==> config.mk <==
export PLATFORM = ihp-sg13g2
export DESIGN_NAME = rr_arbiter8
export DESIGN_NICKNAME = d
export VERILOG_FILES = /design/src/rtl/rr_arbiter8.sv
export SDC_FILE = /design/constraint.sdc
export NUM_CORES = 1
export LEC_CHECK = 0
export BUFFER_PORTS_ARGS = -buffer_cell sg13g2_buf_4
export CAP_MARGIN = 20
export CORE_ASPECT_RATIO = 1.1
export CORE_UTILIZATION = 28
export CTS_CLUSTER_SIZE = 7
export DETAILED_ROUTE_END_ITERATION = 8
export PLACE_DENSITY = 0.5
export SYNTH_ARGS = -nofsm -noshare
export SYNTH_HDL_FRONTEND = slang
export SYNTH_SLANG_ARGS = --single-unit
==> constraint.sdc <==
create_clock -name clk -period 1.9 [get_ports clk]
set_input_delay 0.38 -clock clk [delete_from_list [all_inputs] [get_ports clk]]
set_output_delay 0.38 -clock clk [all_outputs]
set_load 0.01 [all_outputs]
==> src/rtl/rr_arbiter8.sv <==
// Eight-requester round-robin arbiter with an optional hold timeout.
// The registered winner index drives a 3-to-8 decoder, so the grant
// vector depends only on registered state.

module decoder3to8 (
   input  logic [2:0] sel,
   output logic [7:0] onehot
);

   // Plain binary to one-hot decode
   always_comb begin
      onehot = 8'h00;
      onehot[sel] = 1'b1;
   end

endmodule

module rr_arbiter8 #(
   parameter int unsigned HOLD_MAX = 16
) (
   input  logic       clk,
   input  logic       rst_n,
   input  logic [7:0] req,
   input  logic       done,
   output logic [7:0] gnt,
   output logic [2:0] gnt_idx,
   output logic       gnt_valid,
   output logic       timeout
);

   typedef enum logic {
      IDLE  = 1'b0,
      GRANT = 1'b1
   } state_t;

   localparam logic [7:0] HOLD_LIMIT = 8'(HOLD_MAX);

   state_t     state, state_next;
   logic [2:0] ptr, ptr_next;
   logic [2:0] idx_next;
   logic [7:0] hold_cnt, hold_cnt_next;
   logic       valid_next;
   logic       timeout_next;
   logic [2:0] winner;
   logic [7:0] decoded;

   // Round-robin search: first requester at or after ptr, wrapping 7 -> 0
   always_comb begin
      logic       found;
      logic [2:0] cand;
      winner = ptr;
      found  = 1'b0;
      cand   = ptr;
      for (int k = 0; k < 8; k++) begin
         cand = ptr + 3'(k);
         if (!found && req[cand]) begin
            winner = cand;
            found  = 1'b1;
         end
      end
   end

   // Next-state logic for the IDLE/GRANT controller and its registers
   always_comb begin
      logic rel_done, rel_drop, rel_expire;
      state_next    = state;
      ptr_next      = ptr;
      idx_next      = gnt_idx;
      hold_cnt_next = hold_cnt;
      valid_next    = gnt_valid;
      timeout_next  = 1'b0;
      rel_done      = done;
      rel_drop      = !req[gnt_idx];
      rel_expire    = (HOLD_MAX != 0) && (hold_cnt == HOLD_LIMIT);
      case (state)
         IDLE: begin
            valid_next = 1'b0;
            if (|req) begin
               state_next    = GRANT;
               idx_next      = winner;
               valid_next    = 1'b1;
               hold_cnt_next = 8'd1;
            end
         end
         GRANT: begin
            if (rel_done || rel_drop || rel_expire) begin
               state_next   = IDLE;
               valid_next   = 1'b0;
               ptr_next     = gnt_idx + 3'd1;
               timeout_next = rel_expire && !rel_done && !rel_drop;
            end else if (hold_cnt != 8'hFF) begin
               hold_cnt_next = hold_cnt + 8'd1;
            end
         end
         default: begin
            state_next = IDLE;
            valid_next = 1'b0;
         end
      endcase
   end

   // State and output registers with synchronous active-low reset
   always_ff @(posedge clk) begin
      if (!rst_n) begin
         state     <= IDLE;
         ptr       <= 3'd0;
         gnt_idx   <= 3'd0;
         hold_cnt  <= 8'd0;
         gnt_valid <= 1'b0;
         timeout   <= 1'b0;
      end else begin
         state     <= state_next;
         ptr       <= ptr_next;
         gnt_idx   <= idx_next;
         hold_cnt  <= hold_cnt_next;
         gnt_valid <= valid_next;
         timeout   <= timeout_next;
      end
   end

   decoder3to8 u_dec (
      .sel    (gnt_idx),
      .onehot (decoded)
   );

   assign gnt = decoded & {8{gnt_valid}};

endmodule
---- After elaboration in Yosys (flattened, before gate mapping) ----
Cells that the tools add are included.
operators by class
  $add $sub $neg .......................... 9
  order comparisons ....................... 10
  equality and inequality tests ........... 6
  mux-type cells .......................... 43
  bitwise operators ....................... 2
  reduce and logical (&&, ||, !) cells .... 26
operator list
  kind                                                                number
  < comparator 3 x 4 -> 1 bit (second input constant)                 9
  binary-select mux 1 bit (select 3 bit)                              9
  two-way mux 8 bit                                                   3
  two-way mux 3 bit                                                   7
  two-way mux 1 bit                                                   20
  one-hot mux 8 bit (2 select lines)                                  1
  adder 3 bit (second input constant)                                 4
  logical AND 1 bit                                                   10
  zero test 1 bit                                                     9
  adder 8 x 1 -> 8 bit (second input constant)                        1
  bitwise AND 8 bit                                                   1
  == test 8 x 5 -> 1 bit (second input constant)                      1
  inequality test 8 bit (second input constant)                       1
  OR reduction 8 bit                                                  1
  adder 3 x 1 -> 3 bit (second input constant)                        2
  adder 3 x 2 -> 3 bit (second input constant)                        2
  AND reduction 3 bit                                                 2
  inequality test 2 x 1 -> 1 bit (second input constant)              2
  inequality test 2 bit (second input constant)                       2
  one-hot mux 1 bit (2 select lines)                                  2
  AND reduction 2 bit                                                 2
  demux 1 bit (select 3 bit)                                          1
  greater-or-equal comparator 3 x 1 -> 1 bit (second input constant)  1
  logical OR 1 bit                                                    2
  inverter 1 bit                                                      1
storage, ports and cells
  register bits after elaboration ......... 17
  output and inout port bits .............. 13

---- Logic depth before layout (Yosys ltp) ----
Gate-level depths: netlist (run 1).
  depth in word-level cells ............... 24
  mapped depth ............................ 10
  gate-level depth less buffers ........... 8

---- Modules after synthesis ----
A second synthesis (run 1) with hierarchy kept.
unflattened totals
  cell total of the unflattened synthesis .. 265
  area, all modules ....................... 3681.2 µm²
by module, submodules not included
  module       times used  cells an instance  area each (µm²)  seq. area each (µm²)
  rr_arbiter8  1           253                3579.6           832.8
  decoder3to8  1           12                 101.6            0.0

---- Least setup slack after synthesis (run 1) ----
No wires, ideal clock.
  path type ............................... input-to-reg
  from .................................... input req[4]
  to ...................................... register gnt_idx[1]
  setup time .............................. 128 ps
  data arrival time ....................... 1451 ps
  data required time ...................... 1772 ps
  path slack .............................. 321 ps
  stages .................................. 8
  path buffers ............................ 1
  cells stage by stage .................... buf_2 mux4_1 nor4_1 nor4_2 o21ai_1 a221oi_1 mux2_1 o21ai_1
between the ends
  cells in the longest elaborated chain, start to end .. 24
RTL lines
  what                                     RTL line  source
  start: declaration                       23        input logic [7:0] req,
  binary-select mux 1 bit (select 3 bit)   56        if (!found && req[cand]) begin
  two-way mux 1 bit (implied by the code)  56
  two-way mux 1 bit                        56
  zero test 1 bit                          56
  logical AND 1 bit                        56
  two-way mux 1 bit                        56
  zero test 1 bit                          56
  logical AND 1 bit                        56
  [... 8 more ...]                         --
  logical AND 1 bit                        56
  two-way mux 1 bit                        56
  zero test 1 bit                          56
  logical AND 1 bit                        56
  two-way mux 1 bit                        56
  zero test 1 bit                          56
  logical AND 1 bit                        56
  two-way mux 3 bit                        56
  end signal: assignment                   114       gnt_idx <= idx_next;
  end: declaration                         26        output logic [2:0] gnt_idx,
Parallel ways exist; a longest one is shown, timed or not. The select of a mux whose other input is x is not followed.
A chain may end at the register's enable or synchronous reset.

---- Worst setup path after layout (run 1) ----
  from .................................... register ptr[1]
  to ...................................... register gnt_idx[1]
between the ends
  cells in the longest elaborated chain, start to end .. 24
RTL lines
  what                                                                           RTL line  source
  start: declaration                                                             39        logic [2:0] ptr, ptr_next;
  start signal: assignment                                                       113       ptr <= ptr_next;
  parallel branches: the longest is 23 deep, another holds adder 3 x 1 -> 3 bit  --
  two-way mux 3 bit (*)                                                          56
Every way passes the cells marked *. The select of a mux whose other input is x is not followed.

==> tab_implementation.tex, run 1 <==
\begin{tabular}{lr}
\hline
Metric & Value \\
\hline
\multicolumn{2}{l}{\textbf{Global route}} \\
Via count of the first global-routing pass & 1939 \\
Remaining Overflow, GRT & 0 \\
Pin count of the biggest net entering global routing & 9 \\
Gr usage total & under 10\% \\
First-pass GRT wire length & 11.9 mm \\
Number of antenna violations at the first check in global routing & 0 \\
\multicolumn{2}{l}{\textbf{Timing}} \\
Period Utilization, post-route & 92.5\% \\
Post-Route Skew & 6.73 ps \\
RSZ-0062 raised after global routing & no \\
Worst slew margin relative to its limit & 91.2\% \\
Max Clock Freq & 569 MHz \\
Least-Margin Pin Slew & 220 ps \\
Hold Vio Cnt, Final & 0 \\
Final sum of negative setup slack & 0 ps \\
Time the worst path needs with I/O delays and setup & 1760 ps \\
Max-fanout violation count & 0 \\
Worst Setup Slack, final & 142 ps \\
Max Transition Viols Final & 0 \\
Endpoints failing setup & 0 \\
\multicolumn{2}{l}{\textbf{Worst setup path}} \\
Standard cell with the maximum stage delay on the critical path & sg13g2\_dfrbpq\_1 \\
WP data arrival & 1820 ps \\
Cell Chain, Critical Path & buf\_1 > mux2\_1 > mux2\_1 > a221oi\_1 > nand2b\_1 > o21ai\_1 > a221oi\_1 > mux2\_1 > o21ai\_1 \\
Crit end category & flip-flop \\
Most prevalent standard cell on the critical path & sg13g2\_mux2\_1 \\
Type of the worst setup path & reg -> reg \\
Reg2Reg Setup Slack & between 100 and 150 ps \\
Req. time, crit path & 1970 ps \\
Worst-path fanout max & 7 \\
Kind of start point of the critical path & flip-flop \\
Delay of the slowest cell on the worst path & 270 ps \\
\multicolumn{2}{l}{\textbf{Layout}} \\
Share of cells above drive strength 1 & between 10 and 15\% \\
Layout net count & 317 \\
Filler-free cell count of the finished design & 307 \\
Finished Core Util & 32.9\% \\
Number of diodes added for antenna fixing & 0 \\
Area added between synthesis and finish & 15.0\% \\
\multicolumn{2}{l}{\textbf{Run status}} \\
Outcome & finished, final reports clean \\
\multicolumn{2}{l}{\textbf{Pwr}} \\
Power per cell area & 375 nW/um2 \\
Maximum vdd ir drop & 4.56 mV \\
Leakage power & 509 nW \\
\multicolumn{2}{l}{\textbf{Synthesis}} \\
Most instantiated flip-flop cell in the synthesis netlist & sg13g2\_dfrbpq\_1 \\
Sequential cell area fraction in the yosys report & 24.5\% \\
Library cell with the largest summed area after synthesis & sg13g2\_dfrbpq\_1 \\
Number of register bits inferred by synthesis & 17 \\
Most numerous cell types in the synthesized netlist & 31 x sg13g2\_nor2\_1, 24 x sg13g2\_o21ai\_1, 21 x sg13g2\_nand2\_1, 20 x sg13g2\_mux2\_1, 17 x sg13g2\_dfrbpq\_1 \\
Total number of yosys warnings & 1 \\
Combined area of all synthesized cells & 3400 um2 \\
Proportion of netlist area held by the largest area contributor & approximately 25\% \\
Dominant cell by count in the synthesized netlist & sg13g2\_nor2\_1 \\
Leading post-synthesis cells by cell area & sg13g2\_dfrbpq\_1 25\%, sg13g2\_mux2\_1 11\%, sg13g2\_mux4\_1 6.7\%, sg13g2\_nor2\_1 6.6\%, sg13g2\_o21ai\_1 6.4\% \\
Unique cell type count in the Yosys netlist & 34 \\
Post-Synthesis Mean Instance Area & 13.5 um2 \\
Number of instances in the synthesized netlist & about 250 \\
\multicolumn{2}{l}{\textbf{Floorplanning}} \\
Height of the die & 151 um \\
Die area & 21100 um2 \\
Die W & 140 um \\
Tapcell count & 0 \\
Boundary pin count & 24 \\
Number of placement rows & 30 \\
Initial Utilization & between 20 and 30\% \\
Core ar. & 11900 um2 \\
\multicolumn{2}{l}{\textbf{Placed design}} \\
Final Wtd Congestion & 0.507 \\
Placed cell count & 299 \\
IO buf count & 23 \\
Pre-CTS worst setup slack & 168 ps \\
Post-detail-place hpwl & 5.68 mm \\
\multicolumn{2}{l}{\textbf{Drt}} \\
Post-detailed-route via-to-cell ratio & 6.17 \\
Routed wire length & 7.06 mm \\
TritonRoute pass-1 iters & 4 \\
Total number of vias & around 1900 \\
Detailed-routing wirelength on Metal2 & between 3 and 4 mm \\
WL Metal3 & 3.16 mm \\
Number of DRC markers in iteration 0 & 132 \\
Final antenna-violating net count & 0 \\
Remaining DRCs & 0 \\
Final routed wire length divided by cell count & between 20 and 25 um \\
Amount of wire on Metal4 after detailed routing & roughly 130 um \\
\multicolumn{2}{l}{\textbf{Clock tree}} \\
Post\_cts resized & 0 \\
Cell at the root of the clock tree & sg13g2\_buf\_4 \\
Sink count of the clock tree & 17 \\
Hold-fix buffers, CTS & 0 \\
Clk slew on worst S/H paths & 50 ps \\
Clock tree from TritonCTS & done \\
Clock buffer count from CTS & 5 \\
H-tree levels & 2 \\
Clock insertion delay at the later pin of the skew report & $\sim$190 ps \\
Post-CTS setup buffers & 0 \\
Maximum root-to-sink buffer count & 2 \\
\multicolumn{2}{l}{\textbf{Hold path}} \\
Type of the worst min-delay path & reg -> reg \\
\multicolumn{2}{l}{\textbf{Run}} \\
Count of maximum capacitance violations & 0 \\
\hline
\end{tabular}
[critical path, delay by kind of cell (launching register included)]
kind / cells / cell delay (ps)
and+or+nand+nor: 1 / 150
AOI/OAI and AO/OA: 4 / 500
buffers and inverters: 1 / 190
muxes: 3 / 510
DFF: 1 / 270
[sequential cells by signal, summed over array words and instances, names as in the netlist]
register,cells
timeout,1
gnt_idx,3
gnt_valid,1
state,1
ptr,3
hold_cnt,8
[cell type report]
class,instances,area [um2]
fillers,818,7960
tie cells,17,123
inverters,12,65.3
clock inverters,3,16.3
clock buffers,5,72.6
multi-input cells,204,2260
repair buffers,49,533
flip-flops and latches,17,833
[cells by family after synthesis]
| logic type | share of synthesized area, % |
|---|---|
| AOI/OAI and AO/OA | 12.7 |
| xor gates and xnor gates | 2.14 |
| buffers and inverters | 8.71 |
| DFF | 24.5 |
| muxes | 17.4 |
| other | 0.214 |
| and+or+nand+nor | 34.3 |
[final timing paths]
kind | from | endpoint | depth (start not counted)
worst max-delay path | ptr[1] | gnt_idx[1] | 9
worst min-delay path | hold_cnt[4] | hold_cnt[4] | 1
worst max register to register | ptr[1] | gnt_idx[1] | 9
worst min register to register | hold_cnt[4] | hold_cnt[4] | 1
[per-stage QoR]
stage	instance area, um2	hold WS, ps	power, mW
after floorplan	3510	282	1.11
after global placement	3820	305	1.27
after detailed placement	3820	302	1.26
after CTS	3900	314	1.47
after global routing	3900	343	1.57
final	3900	310	1.47
[report_power, final]
part	switching (mW)	internal, mW	total, mW
logic	0.353	0.333	0.686
registers	0.0398	0.537	0.577
clock network	0.100	0.102	0.203
[routing by layer]
layer | vias to the layer above | track usage, % | share of wire, %
Metal5 | - | 0 | 0
Metal4 | 0 | 0 | 1.9
Metal3 | 35 | 7.60 | 45
Metal2 | 863 | 12.8 | 53
Metal1 | 996 | - | -
[layout by cell type, fill, tap and decap left out, types with 10 or more instances in the layout]
| master | synthesis | routed |
|---|---|---|
| sg13g2_inv_1 | 12 | 15 |
| sg13g2_and2_1 | 11 | 11 |
| sg13g2_a21oi_1 | 12 | 12 |
| sg13g2_buf_4 | 2 | 29 |
| sg13g2_nor2_1 | 31 | 31 |
| sg13g2_mux2_1 | 20 | 20 |
| sg13g2_dfrbpq_1 | 17 | 17 |
| sg13g2_tiehi | 1 | 17 |
| sg13g2_buf_1 | 5 | 23 |
| sg13g2_nand3_1 | 10 | 10 |
| sg13g2_nand2b_1 | 13 | 13 |
| sg13g2_o21ai_1 | 24 | 24 |
| sg13g2_nand2_1 | 21 | 21 |
Note: power is estimated with default switching activity, not from simulation.
==> run 2, diff against run 1 <==
- CAP_MARGIN: 20 -> 40
- PLACE_DENSITY: 0.5 -> 0.52
- clock period: 1.9 -> 1.5 ns (I/O delays scaled with it)
==> tab_implementation.tex, run 2 (synthesized netlist as in run 1, its figures left out) <==
\begin{tabular}{lr}
\hline
Metric & Value \\
\hline
\multicolumn{2}{l}{\textbf{Drt}} \\
Remaining DRCs & 0 (unchanged) \\
Total number of vias & 2106 (+11\%) \\
Final antenna-violating net count & 0 (unchanged) \\
TritonRoute pass-1 iters & 4 (unchanged) \\
Number of DRC markers in iteration 0 & 100 (-24\%) \\
Routed wire length & 7.87 mm (+11\%) \\
Post-detailed-route via-to-cell ratio & 5.71 (-7.5\%) \\
Final routed wire length divided by cell count & 21.3 um (-7.3\%) \\
\multicolumn{2}{l}{\textbf{Worst setup path}} \\
Worst path depth & 9 (unchanged) \\
Bufs and invs on worst path & 1 (unchanged) \\
Length in cells of the worst reg-to-reg path & 9 (unchanged) \\
WP data arrival & 1590 ps (-230 ps) \\
Endpoint of the lowest-slack register-to-register path & gnt\_idx[1] \\
Crit path from & ptr[1] \\
Largest delay contributor family on the critical path & multiplexers \\
Reg2Reg Setup Slack & -20 ps (-170 ps) \\
Reg2reg start & ptr[1] \\
Req. time, crit path & 1570 ps (-400 ps) \\
Worst setup path endpoint & gnt\_idx[1] \\
Most prevalent standard cell on the critical path & sg13g2\_mux2\_1 \\
Crit end category & flip-flop \\
Kind of start point of the critical path & flip-flop \\
Delay of the slowest cell on the worst path & 210 ps (-60 ps) \\
Standard cell with the maximum stage delay on the critical path & sg13g2\_dfrbpq\_2 \\
Type of the worst setup path & reg -> reg \\
Worst-path fanout max & 6 (-1) \\
Cell Chain, Critical Path & buf\_8 > mux2\_1 > mux2\_1 > a221oi\_1 > nand2b\_1 > o21ai\_1 > a221oi\_1 > mux2\_1 > o21ai\_1 \\
\multicolumn{2}{l}{\textbf{Clock tree}} \\
Cell at the root of the clock tree & sg13g2\_buf\_4 \\
Maximum root-to-sink buffer count & 2 (unchanged) \\
Clk slew on worst S/H paths & 50 ps (about the same) \\
H-tree levels & 2 (unchanged) \\
Clock tree from TritonCTS & done \\
Hold-fix buffers, CTS & 0 (unchanged) \\
Sink count of the clock tree & 17 (unchanged) \\
Clock insertion delay at the later pin of the skew report & 190 ps (about the same) \\
Clock buffer count from CTS & 5 (unchanged) \\
\multicolumn{2}{l}{\textbf{Layout}} \\
Finished Core Util & 37.9\% (+5.0 points) \\
Most common cell after layout, fill and taps aside & sg13g2\_buf\_1 \\
Most flops, register & hold\_cnt \\
Layout net count & 379 (+20\%) \\
Registers with the most flip-flops & hold\_cnt: 8 flops, gnt\_idx: 3 flops, ptr: 3 flops \\
Commonest cells after routing, fill and taps aside & 67 x sg13g2\_buf\_1, 30 x sg13g2\_nor2\_1, 29 x sg13g2\_buf\_4 \\
Share of cells above drive strength 1 & 16.3\% (+5.2 points) \\
Area added between synthesis and finish & 32.4\% \\
Number of flip-flops under the largest register name & 8 (unchanged) \\
Number of diodes added for antenna fixing & 0 (unchanged) \\
Area of all placed cells without fillers & 4500 um2 (+15\%) \\
\multicolumn{2}{l}{\textbf{Floorplanning}} \\
Core ar. & 11900 um2 (unchanged) \\
Boundary pin count & 24 (unchanged) \\
Die W & 140 um (unchanged) \\
Number of placement rows & 30 (unchanged) \\
Height of the die & 151 um (unchanged) \\
Initial Utilization & 28.6\% (unchanged) \\
Die area & 21100 um2 (unchanged) \\
Tapcell count & 0 (unchanged) \\
\multicolumn{2}{l}{\textbf{Run status}} \\
Violated checks & setup timing \\
Outcome & finished with violations \\
\multicolumn{2}{l}{\textbf{Global route}} \\
Remaining Overflow, GRT & 0 (unchanged) \\
First-pass GRT wire length & 12.8 mm (+6.9\%) \\
Via count of the first global-routing pass & 2082 (+7.4\%) \\
Pin count of the biggest net entering global routing & 9 (unchanged) \\
Number of antenna violations at the first check in global routing & 0 (unchanged) \\
Gr usage total & 5.29\% (+0.36 points) \\
\multicolumn{2}{l}{\textbf{Timing}} \\
Worst slew margin relative to its limit & 91.8\% (+0.54 points) \\
Final-layout worst hold slack & 257 ps (-53.1 ps) \\
RSZ-0062 raised after global routing & yes \\
Least-Margin Pin Slew & 206 ps (-13.6 ps) \\
Period Utilization, post-route & 102\% (+9.0 points) \\
Hold Vio Cnt, Final & 0 (unchanged) \\
Worst Setup Slack, final & -23.7 ps (-165 ps) \\
Post-Route Skew & 6.80 ps (+0.0664 ps) \\
Time the worst path needs with I/O delays and setup & 1520 ps (-235 ps) \\
Max Transition Viols Final & 0 (unchanged) \\
Max Clock Freq & 656 MHz (+15\%) \\
Endpoints failing setup & 1 (+1) \\
Max-fanout violation count & 0 (unchanged) \\
\multicolumn{2}{l}{\textbf{Placed design}} \\
Placement-stage cell area & 4230 um2 (+11\%) \\
Final Wtd Congestion & 0.510 (+0.59\%) \\
IO buf count & 23 (unchanged) \\
Post-detail-place hpwl & 6.21 mm (+9.2\%) \\
\multicolumn{2}{l}{\textbf{Pwr}} \\
Final total power & 2.10 mW (+43\%) \\
Leakage power & 479 nW (-6.0\%) \\
Power per cell area & 467 nW/um2 (+24\%) \\
Maximum vdd ir drop & 3.35 mV (-26\%) \\
\multicolumn{2}{l}{\textbf{Hold path}} \\
Type of the worst min-delay path & in -> reg \\
\multicolumn{2}{l}{\textbf{Run}} \\
Count of maximum capacitance violations & 0 (unchanged) \\
\hline
\end{tabular}
-- run 2: changes by cell type in the layout (fill, tap and decap cells not counted), sizes merged --
cell  delta
buf     +62
-- run 2: layer usage --
layer	GRT usage [%]	wire, um
Metal2	14.1	4320
Metal3	7.89	3430
Metal4	0	125
Metal5	0	0
-- run 2: power breakdown --
group	switching [mW]	total [mW]	internal (mW)
combinational	0.532	1.12	0.586
clock	0.129	0.258	0.129
sequential	0.0395	0.724	0.684
-- run 2: final cells by class --
class / instances / area, um2
Tie cell: 17 / 123
Clock inverter: 3 / 16.3
Sequential cell: 17 / 838
Inverter: 12 / 67.1
Multi-Input combinational cell: 204 / 2290
Clock buffer: 5 / 72.6
Timing Repair Buffer: 111 / 1090
Fill cell: 809 / 7370
-- run 2: through the flow --
stage,setup slack (ps),setup TNS [ps],cells
floorplan,0.942,0,268
global placement,-95.8,-636,347
detailed placement,-86.4,-604,347
CTS,0.787,0,363
global route,-110,-503,369
finish,-23.7,-23.7,369
-- run 2: how the worst min path moves through the flow --
stage / startpoint / cells past startpoint / slack, ps / to
floorplan: hold_cnt[5] / 1 / 280 / hold_cnt[5]
global placement: hold_cnt[4] / 1 / 310 / hold_cnt[4]
detailed placement: hold_cnt[5] / 1 / 310 / hold_cnt[5]
CTS: done / 2 / 250 / timeout
global route: done / 2 / 250 / timeout
finish: done / 2 / 260 / timeout
-- run 2: worst register-to-register path, stage by stage (launching register included) --
cell	delay (ps)
sg13g2_dfrbpq_2	210
sg13g2_buf_8	90
sg13g2_mux2_1	170
sg13g2_mux2_1	120
sg13g2_a221oi_1	200
sg13g2_nand2b_1	140
sg13g2_o21ai_1	70
sg13g2_a221oi_1	160
sg13g2_mux2_1	190
sg13g2_o21ai_1	40
-- run 2: timing repair --
action                                  4_1_cts  5_1_grt
resized for setup                             5       11
pin swaps                                     5       20
endpoints found under the setup margin        9       15
setup buffers                                 8        9
